## src/rtl/dw_up_converter_if.sv

```systemverilog
// Stream bundle for the width up-converter: narrow beats in, wide lane-masked words out.
// The slave modport is the converter's view; master is the surrounding logic's view.
interface dw_up_converter_if #(
  parameter int unsigned INPUT_DW  = 64,
  parameter int unsigned OUTPUT_DW = 512
);
  localparam int unsigned UP_RATIO = OUTPUT_DW / INPUT_DW;

  logic [INPUT_DW-1:0]  data_i;
  logic                 valid_i;
  logic                 last_i;
  logic                 ready_o;
  logic [OUTPUT_DW-1:0] data_o;
  logic [UP_RATIO-1:0]  lanes_o;
  logic                 last_o;
  logic                 valid_o;
  logic                 ready_i;

  modport slave (
    input  data_i,
    input  valid_i,
    input  last_i,
    input  ready_i,
    output ready_o,
    output data_o,
    output lanes_o,
    output last_o,
    output valid_o
  );

  modport master (
    output data_i,
    output valid_i,
    output last_i,
    output ready_i,
    input  ready_o,
    input  data_o,
    input  lanes_o,
    input  last_o,
    input  valid_o
  );
endinterface

```

## src/rtl/dw_up_converter.sv

```systemverilog
// Width up-converter: packs narrow beats into wide words, lane 0 first, with early
// termination (zero-filled, lane-masked) and an assembly + output register pair.
module dw_up_converter #(
  parameter int unsigned INPUT_DW  = 64,
  parameter int unsigned OUTPUT_DW = 512,
  localparam int unsigned UP_RATIO = OUTPUT_DW / INPUT_DW
) (
  input  logic               clk_i,
  input  logic               rst_i,
  dw_up_converter_if.slave   bus
);

  if ((OUTPUT_DW % INPUT_DW) != 0 || UP_RATIO < 2) begin : g_bad_params
    $fatal(1, "dw_up_converter: OUTPUT_DW must be a multiple (>=2x) of INPUT_DW");
  end

  localparam int unsigned CntW = (UP_RATIO > 1) ? $clog2(UP_RATIO) : 1;
  localparam logic [CntW-1:0] LastLane = CntW'(UP_RATIO - 1);

  logic [CntW-1:0]      cnt_q, cnt_d;
  logic [OUTPUT_DW-1:0] asm_q, asm_d;
  logic [UP_RATIO-1:0]  asm_lanes_q, asm_lanes_d;
  logic                 asm_last_q, asm_last_d;
  logic                 full_q, full_d;
  logic [OUTPUT_DW-1:0] out_data_q, out_data_d;
  logic [UP_RATIO-1:0]  out_lanes_q, out_lanes_d;
  logic                 out_last_q, out_last_d;
  logic                 out_valid_q, out_valid_d;

  logic                 ready;
  logic                 in_fire;
  logic                 out_free;
  logic                 completing;
  logic [OUTPUT_DW-1:0] merged_data;
  logic [UP_RATIO-1:0]  merged_lanes;

  // ready_o depends only on registered state and reset, never on ready_i.
  assign ready      = !full_q && !rst_i;
  assign in_fire    = bus.valid_i && ready;
  assign out_free   = !out_valid_q || bus.ready_i;
  assign completing = in_fire && ((cnt_q == LastLane) || bus.last_i);

  // Current assembly with the incoming beat dropped into lane cnt_q; unfilled lanes zeroed.
  always_comb begin
    merged_data  = asm_q;
    merged_lanes = asm_lanes_q;
    for (int k = 0; k < int'(UP_RATIO); k++) begin
      if (cnt_q == CntW'(k)) begin
        merged_data[k*INPUT_DW +: INPUT_DW] = bus.data_i;
        merged_lanes[k]                     = 1'b1;
      end
      if (!merged_lanes[k]) begin
        merged_data[k*INPUT_DW +: INPUT_DW] = '0;
      end
    end
  end

  always_comb begin
    cnt_d       = cnt_q;
    asm_d       = asm_q;
    asm_lanes_d = asm_lanes_q;
    asm_last_d  = asm_last_q;
    full_d      = full_q;
    out_data_d  = out_data_q;
    out_lanes_d = out_lanes_q;
    out_last_d  = out_last_q;
    out_valid_d = out_valid_q;

    if (out_valid_q && bus.ready_i) begin
      out_valid_d = 1'b0;
    end

    if (full_q) begin
      // No beat can be accepted here; only the parked word may move on.
      if (out_free) begin
        out_data_d  = asm_q;
        out_lanes_d = asm_lanes_q;
        out_last_d  = asm_last_q;
        out_valid_d = 1'b1;
        full_d      = 1'b0;
        asm_d       = '0;
        asm_lanes_d = '0;
        asm_last_d  = 1'b0;
      end
    end else if (completing) begin
      cnt_d = '0;
      if (out_free) begin
        out_data_d  = merged_data;
        out_lanes_d = merged_lanes;
        out_last_d  = bus.last_i;
        out_valid_d = 1'b1;
        asm_d       = '0;
        asm_lanes_d = '0;
        asm_last_d  = 1'b0;
      end else begin
        asm_d       = merged_data;
        asm_lanes_d = merged_lanes;
        asm_last_d  = bus.last_i;
        full_d      = 1'b1;
      end
    end else if (in_fire) begin
      asm_d       = merged_data;
      asm_lanes_d = merged_lanes;
      cnt_d       = cnt_q + CntW'(1);
    end
  end

  always_ff @(posedge clk_i) begin
    if (rst_i) begin
      cnt_q       <= '0;
      asm_q       <= '0;
      asm_lanes_q <= '0;
      asm_last_q  <= 1'b0;
      full_q      <= 1'b0;
      out_data_q  <= '0;
      out_lanes_q <= '0;
      out_last_q  <= 1'b0;
      out_valid_q <= 1'b0;
    end else begin
      cnt_q       <= cnt_d;
      asm_q       <= asm_d;
      asm_lanes_q <= asm_lanes_d;
      asm_last_q  <= asm_last_d;
      full_q      <= full_d;
      out_data_q  <= out_data_d;
      out_lanes_q <= out_lanes_d;
      out_last_q  <= out_last_d;
      out_valid_q <= out_valid_d;
    end
  end

  assign bus.ready_o = ready;
  assign bus.data_o  = out_data_q;
  assign bus.lanes_o = out_lanes_q;
  assign bus.last_o  = out_last_q;
  assign bus.valid_o = out_valid_q;

  // A presented word must not change until the sink takes it.
  property p_hold_under_backpressure;
    @(posedge clk_i) disable iff (rst_i)
      (out_valid_q && !bus.ready_i) |=>
        (out_valid_q && $stable(out_data_q) && $stable(out_lanes_q) && $stable(out_last_q));
  endproperty
  a_hold_under_backpressure : assert property (p_hold_under_backpressure);

  // Filled lanes always form a contiguous run starting at lane 0.
  property p_lanes_contiguous;
    @(posedge clk_i) disable iff (rst_i)
      out_valid_q |-> (out_lanes_q[0] && ((out_lanes_q & (out_lanes_q + UP_RATIO'(1))) == '0));
  endproperty
  a_lanes_contiguous : assert property (p_lanes_contiguous);

endmodule

```

## src/flat_wrapper.sv

```systemverilog
// flat-port wrapper written by rule: the top's interface ports become plain ports
module dw_up_converter_flat 
#(
  parameter int unsigned INPUT_DW  = 64,
  parameter int unsigned OUTPUT_DW = 512,
  localparam int unsigned UP_RATIO = OUTPUT_DW / INPUT_DW
)
  (clk_i, rst_i, bus_data_i, bus_valid_i, bus_last_i, bus_ready_i, bus_ready_o, bus_data_o, bus_lanes_o, bus_last_o, bus_valid_o);
  dw_up_converter_if #(.INPUT_DW(INPUT_DW), .OUTPUT_DW(OUTPUT_DW)) bus_i ();
  input  logic clk_i;
  input  logic rst_i;
  input wire logic [$bits(bus_i.data_i)-1:0] bus_data_i;
  input wire logic [$bits(bus_i.valid_i)-1:0] bus_valid_i;
  input wire logic [$bits(bus_i.last_i)-1:0] bus_last_i;
  input wire logic [$bits(bus_i.ready_i)-1:0] bus_ready_i;
  output wire logic [$bits(bus_i.ready_o)-1:0] bus_ready_o;
  output wire logic [$bits(bus_i.data_o)-1:0] bus_data_o;
  output wire logic [$bits(bus_i.lanes_o)-1:0] bus_lanes_o;
  output wire logic [$bits(bus_i.last_o)-1:0] bus_last_o;
  output wire logic [$bits(bus_i.valid_o)-1:0] bus_valid_o;
  assign bus_i.data_i = bus_data_i;
  assign bus_i.valid_i = bus_valid_i;
  assign bus_i.last_i = bus_last_i;
  assign bus_i.ready_i = bus_ready_i;
  assign bus_ready_o = bus_i.ready_o;
  assign bus_data_o = bus_i.data_o;
  assign bus_lanes_o = bus_i.lanes_o;
  assign bus_last_o = bus_i.last_o;
  assign bus_valid_o = bus_i.valid_o;
  dw_up_converter #(.INPUT_DW(INPUT_DW), .OUTPUT_DW(OUTPUT_DW)) u_core (.clk_i(clk_i), .rst_i(rst_i), .bus(bus_i));
endmodule
```

## config.mk

```make
export PLATFORM = ihp-sg13g2
export DESIGN_NAME = dw_up_converter_flat
export DESIGN_NICKNAME = d
export VERILOG_FILES = /design/src/rtl/dw_up_converter_if.sv /design/src/rtl/dw_up_converter.sv /design/src/flat_wrapper.sv
export SDC_FILE = /design/constraint.sdc
export NUM_CORES = 2
export LEC_CHECK = 0
export BUFFER_PORTS_ARGS = -buffer_cell sg13g2_buf_4
export CORE_UTILIZATION = 50
export CTS_CLUSTER_DIAMETER = 60
export DETAILED_ROUTE_END_ITERATION = 10
export PLACE_DENSITY = 0.8
export RECOVER_POWER = 50
export SYNTH_ARGS = -nofsm -noshare
export SYNTH_HDL_FRONTEND = slang
export SYNTH_SLANG_ARGS = --single-unit
```

## constraint.sdc

```tcl
create_clock -name clk_i -period 1.33 [get_ports clk_i]
set_input_delay 0.3325 -clock clk_i [delete_from_list [all_inputs] [get_ports clk_i]]
set_output_delay 0.3325 -clock clk_i [all_outputs]
set_load 0.02 [all_outputs]
```

==> results by stage <==
STA:
- The max-fanout violation count came to 1.
- The number of max-slew violations in the final report was 0.
- The worst pin sits at a relative slew slack of between 80 and 90%.
- The maximum achievable frequency is 685 MHz.
- Setup violations remaining at the end of the flow were counted as 684.
- Of the available clock period, the critical path in the final layout requires 110%.
- The actual transition at the worst max-transition pin is ~0.29 ns.
- On the final layout, the worst clock skew is 0.0159 ns.
- The final count of hold timing violations came to 0.
- The final hold slack is 0.106 ns.
- The smallest clock period supported by the final layout is computed as around 1.5 ns.
- Setup repair after global routing could not meet its margin everywhere.
- Across all setup checks in the final design, the least slack found is -0.129 ns.

Yosys:
- The complex-gate fraction of the synthesized area is between 10% and 20%.
- Of the total synthesized cell area, the portion taken by AND, OR, NAND and NOR gates is 17.1%.
- After synthesis, flip-flops and latches occupy a little under half of the total area.
- Yosys attributes the largest share of cell area to dfrbpq_1 (46%), mux2_1 (8.5%), o21ai_1 (7.8%).
- The biggest area contributor in the post-synthesis netlist is dfrbpq_1.
- The mux contribution to synthesized area is approximately 8.5%.
- After synthesis, the largest family of logic cells by area is compound AO/OA/AOI/OAI gates.
- In this run the cell area of the synthesized design comes to between 100000 and 150000 µm².
- Of the post-synthesis cell area, the dominant cell type holds between 40 and 50%.
- For this run, the number of Yosys warnings is 1.
- The share of the synthesized netlist area taken by xor and xnor gates is 0%.
- After synthesis the netlist holds a flip-flop and latch count of ~1000.
- The mean instance size in the synthesized netlist is around 17 µm².
- Synthesis produced about 6700 cells.
- Counting distinct cell types in the post-synthesis netlist gives 31.

Power and ir drop:
- IR analysis of the VDD net gives a maximum drop of 32.3 mV.
- The leakage component of the power is about 6000 nW.
- The ratio of total power to cell area is about 550 nW/µm².
- The design draws 84.6 mW.

Min path:
- The worst hold path belongs to the class in -> reg.

Die:
- The floorplan step set the die width to about 500 µm.
- The number of rows created at floorplan is 124.
- Pin placement for this block handled between 500 and 600 I/O pins.
- In this run the standard cell core region covers 221000 µm².
- The number of tap cells added at floorplan is 0.
- The initial cell density of the core is roughly half.
- The die area is 257000 µm².
- In this run the vertical extent of the chip is between 500 and 600 µm.

Worst setup path:
- The arrival time of data at the critical path endpoint is 1.75 ns.
- The maximum fanout encountered on the critical timing path is 6.
- The worst path required time is between 1.5 and 2 ns.
- The kind of end point of the critical path is a flip-flop.
- The worst setup path is launched from a flip-flop.
- The type of the setup path with the least slack is reg -> reg.

Global route:
- The pin count of the biggest net entering global routing is 17.
- For this run the aggregate overflow at the end of global routing stands at 0.
- The via count of the first global-routing pass is 56900.
- The number of antenna violations at the first check in global routing is 0.
- For this run, the total global-route usage over all layers was measured as between 10% and 20%.
- The first global-routing pass estimated between 400000 and 500000 µm of wire.

Finish:
- The final net count is about 9400.
- The filler cells instantiated in the layout total 9248.
- The fraction of layout cells with a size suffix above 1 is a little over a fifth.
- The post-synthesis to final-layout area growth is 36.7%.
- The antenna diode count is 0.
- In the layout the commonest cells are tiehi (1047), dfrbpq_1 (1042), o21ai_1 (964).
- Once layout is complete, the cells apart from fillers number roughly 9400.
- The final non-filler cell area is 153000 µm².
- The library cell used most frequently in the layout, excluding fill and tap cells, is tiehi.

Job:
- Across the run, the number of max-cap violations was 0.

Clock tree:
- CTS built an H-tree with a depth of 5.
- The total CTS buffers is 200.
- The clock-pin slew of the registers on the worst-case setup and hold paths is ~0.020 ns.
- The buffer levels on the longest clock path is 4.
- The worst-skew pair later-pin latency is approximately 0.42 ns.
- The tree is rooted in a buf_16.
- The number of clock sinks seen by CTS is approximately 1000.
- TritonCTS built the clock tree.

Drt:
- After detailed routing, the wire length on Metal2 is 150000 µm.
- The number of vias per cell after detailed routing is 6.29.
- The routed design uses between 100000 and 150000 µm of Metal3 wire.
- Dividing the detail-routed wire length by the instance count gives around 34 µm.
- Summed over all layers, the routed wires come to approximately 320000 µm.
- For this run, design rule violations remaining after detail routing come to 0.
- The number of detailed-route iterations in the first pass is 5.
- Across all layers, the routed design uses 59100 vias.
- The initial DRC count is between 4000 and 5000.
- Summed over all nets, wire length on Metal4 after detailed routing comes to between 20000 and 25000 µm.
- In this run the remaining antenna-violating nets after routing total 0.

Place:
- After detailed placement, the total cell area comes to 137000 µm².
- The quantity of I/O buffers inserted on ports is ~590.
- The congestion estimate from routability-driven global placement came to about 0.55.
- After legalization and detailed placement, the total HPWL measured around 240000 µm.
- The number of placed instances, taps included, is around 9000.

Status:
- The run finished, with violations left.
- The final reports fail on max-fanout violations, negative setup slack.
[timing repair]
action / 4_1_cts / 5_1_grt
hold buffers: 2 / 0
pin swaps: 16 / 69
resized for setup: 222 / 297
endpoints found under the hold margin: 2 / 0
setup buffers: 43 / 57
setup endpoints to repair: 1039 / 1020
[sequential cells by signal, summed over array words and instances (netlist names)]
name and flops:
u_core.asm_lanes_q 8, u_core.asm_last_q 1, u_core.asm_q 512, u_core.bus.data_o 512, u_core.bus.lanes_o 8, u_core.bus.last_o 1
u_core.bus.valid_o 1, u_core.cnt_q 3, u_core.full_q 1
[final timing paths]
check	slack [ns]	to	startpoint	cells past startpoint
setup reg to reg	-0.13	u_core.asm_q[451]$_SDFFE_PP0P_	u_core.cnt_q[2]$_SDFFE_PP0P_	9
setup / recovery	-0.13	u_core.asm_q[451]$_SDFFE_PP0P_	u_core.cnt_q[2]$_SDFFE_PP0P_	9
hold / removal	0.11	u_core.asm_q[506]$_SDFFE_PP0P_	bus_data_i[58]	3
hold reg to reg	0.30	u_core.asm_q[21]$_SDFFE_PP0P_	u_core.asm_q[21]$_SDFFE_PP0P_	2
[worst max-delay path: stages (launching register included)]
cell,delay (ns)
dfrbpq_2,0.22
and3_1,0.15
o21ai_1,0.11
buf_2,0.14
buf_8,0.10
a22oi_1,0.19
buf_8,0.17
buf_16,0.09
buf_2,0.09
o21ai_1,0.07
[stage by stage]
| stage | setup TNS [ns] | setup WS [ns] | util, % |
|---|---|---|---|
| global route | -81.12 | -0.207 | 69.0 |
| finish | -27.31 | -0.129 | 69.0 |
| global placement | -324.92 | -0.476 | 62.0 |
| CTS | -11.74 | -0.146 | 67.6 |
| detailed placement | -352.53 | -0.661 | 62.1 |
| floorplan | 0 | 0.0450 | - |
[cell type report]
class,instances,area (µm²),share of cell area [%]
multi-input combinational,4670,48500,31.8
sequential,1047,51300,33.6
timing repair buffer,2293,34300,22.5
inverter,76,414,0.271
tie,1047,7600,4.98
clock buffer,227,10100,6.64
clock inverter,36,279,0.183
[synth_stat cells]
library cell     n
dfrbpq_1      1047
o21ai_1        964
nand3_1        905
nand2_1        577
a21oi_1        539
nor2b_1        526
mux2_1         521
a21o_1         450
buf_2          313
buf_1          224
buf_4          202
buf_8          127
inv_1           76
and2_1          72
nand3b_1        64
buf_16          33
nor2_1          14
nand2b_1        10
nor3_1          10
a22oi_1          3
a21oi_2          2
a221oi_1         2
nor2b_2          2
nor4_2           2
or2_1            2
and3_1           1
and4_1           1
nand4_1          1
nor3_2           1
nor4_1           1
tiehi            1
[layer usage]
layer | vias up | track usage [%] | part of all wire, %
Metal1 | 28300 | - | -
Metal2 | 27700 | 34.8 | 47
Metal3 | 3145 | 25.7 | 46
Metal4 | 58 | 0.861 | 6.8
Metal5 | - | 0 | 0.14
[power breakdown]
| group | switching (mW) | total (mW) | internal, mW |
|---|---|---|---|
| logic | 3.08 | 5.76 | 2.68 |
| clock network | 11.3 | 35.8 | 24.5 |
| registers | 0.0989 | 43.1 | 43.0 |
| total | 14.5 | 84.6 | 70.2 |
[cell families after synthesis]
group                  after synthesis
multiplexers                       521
AND/OR/NAND/NOR                   2189
flip-flops                        1047
AO/OA/AOI/OAI                     1960
other                                1
buffers and inverters              975
Note: power is estimated with default switching activity, not from simulation.
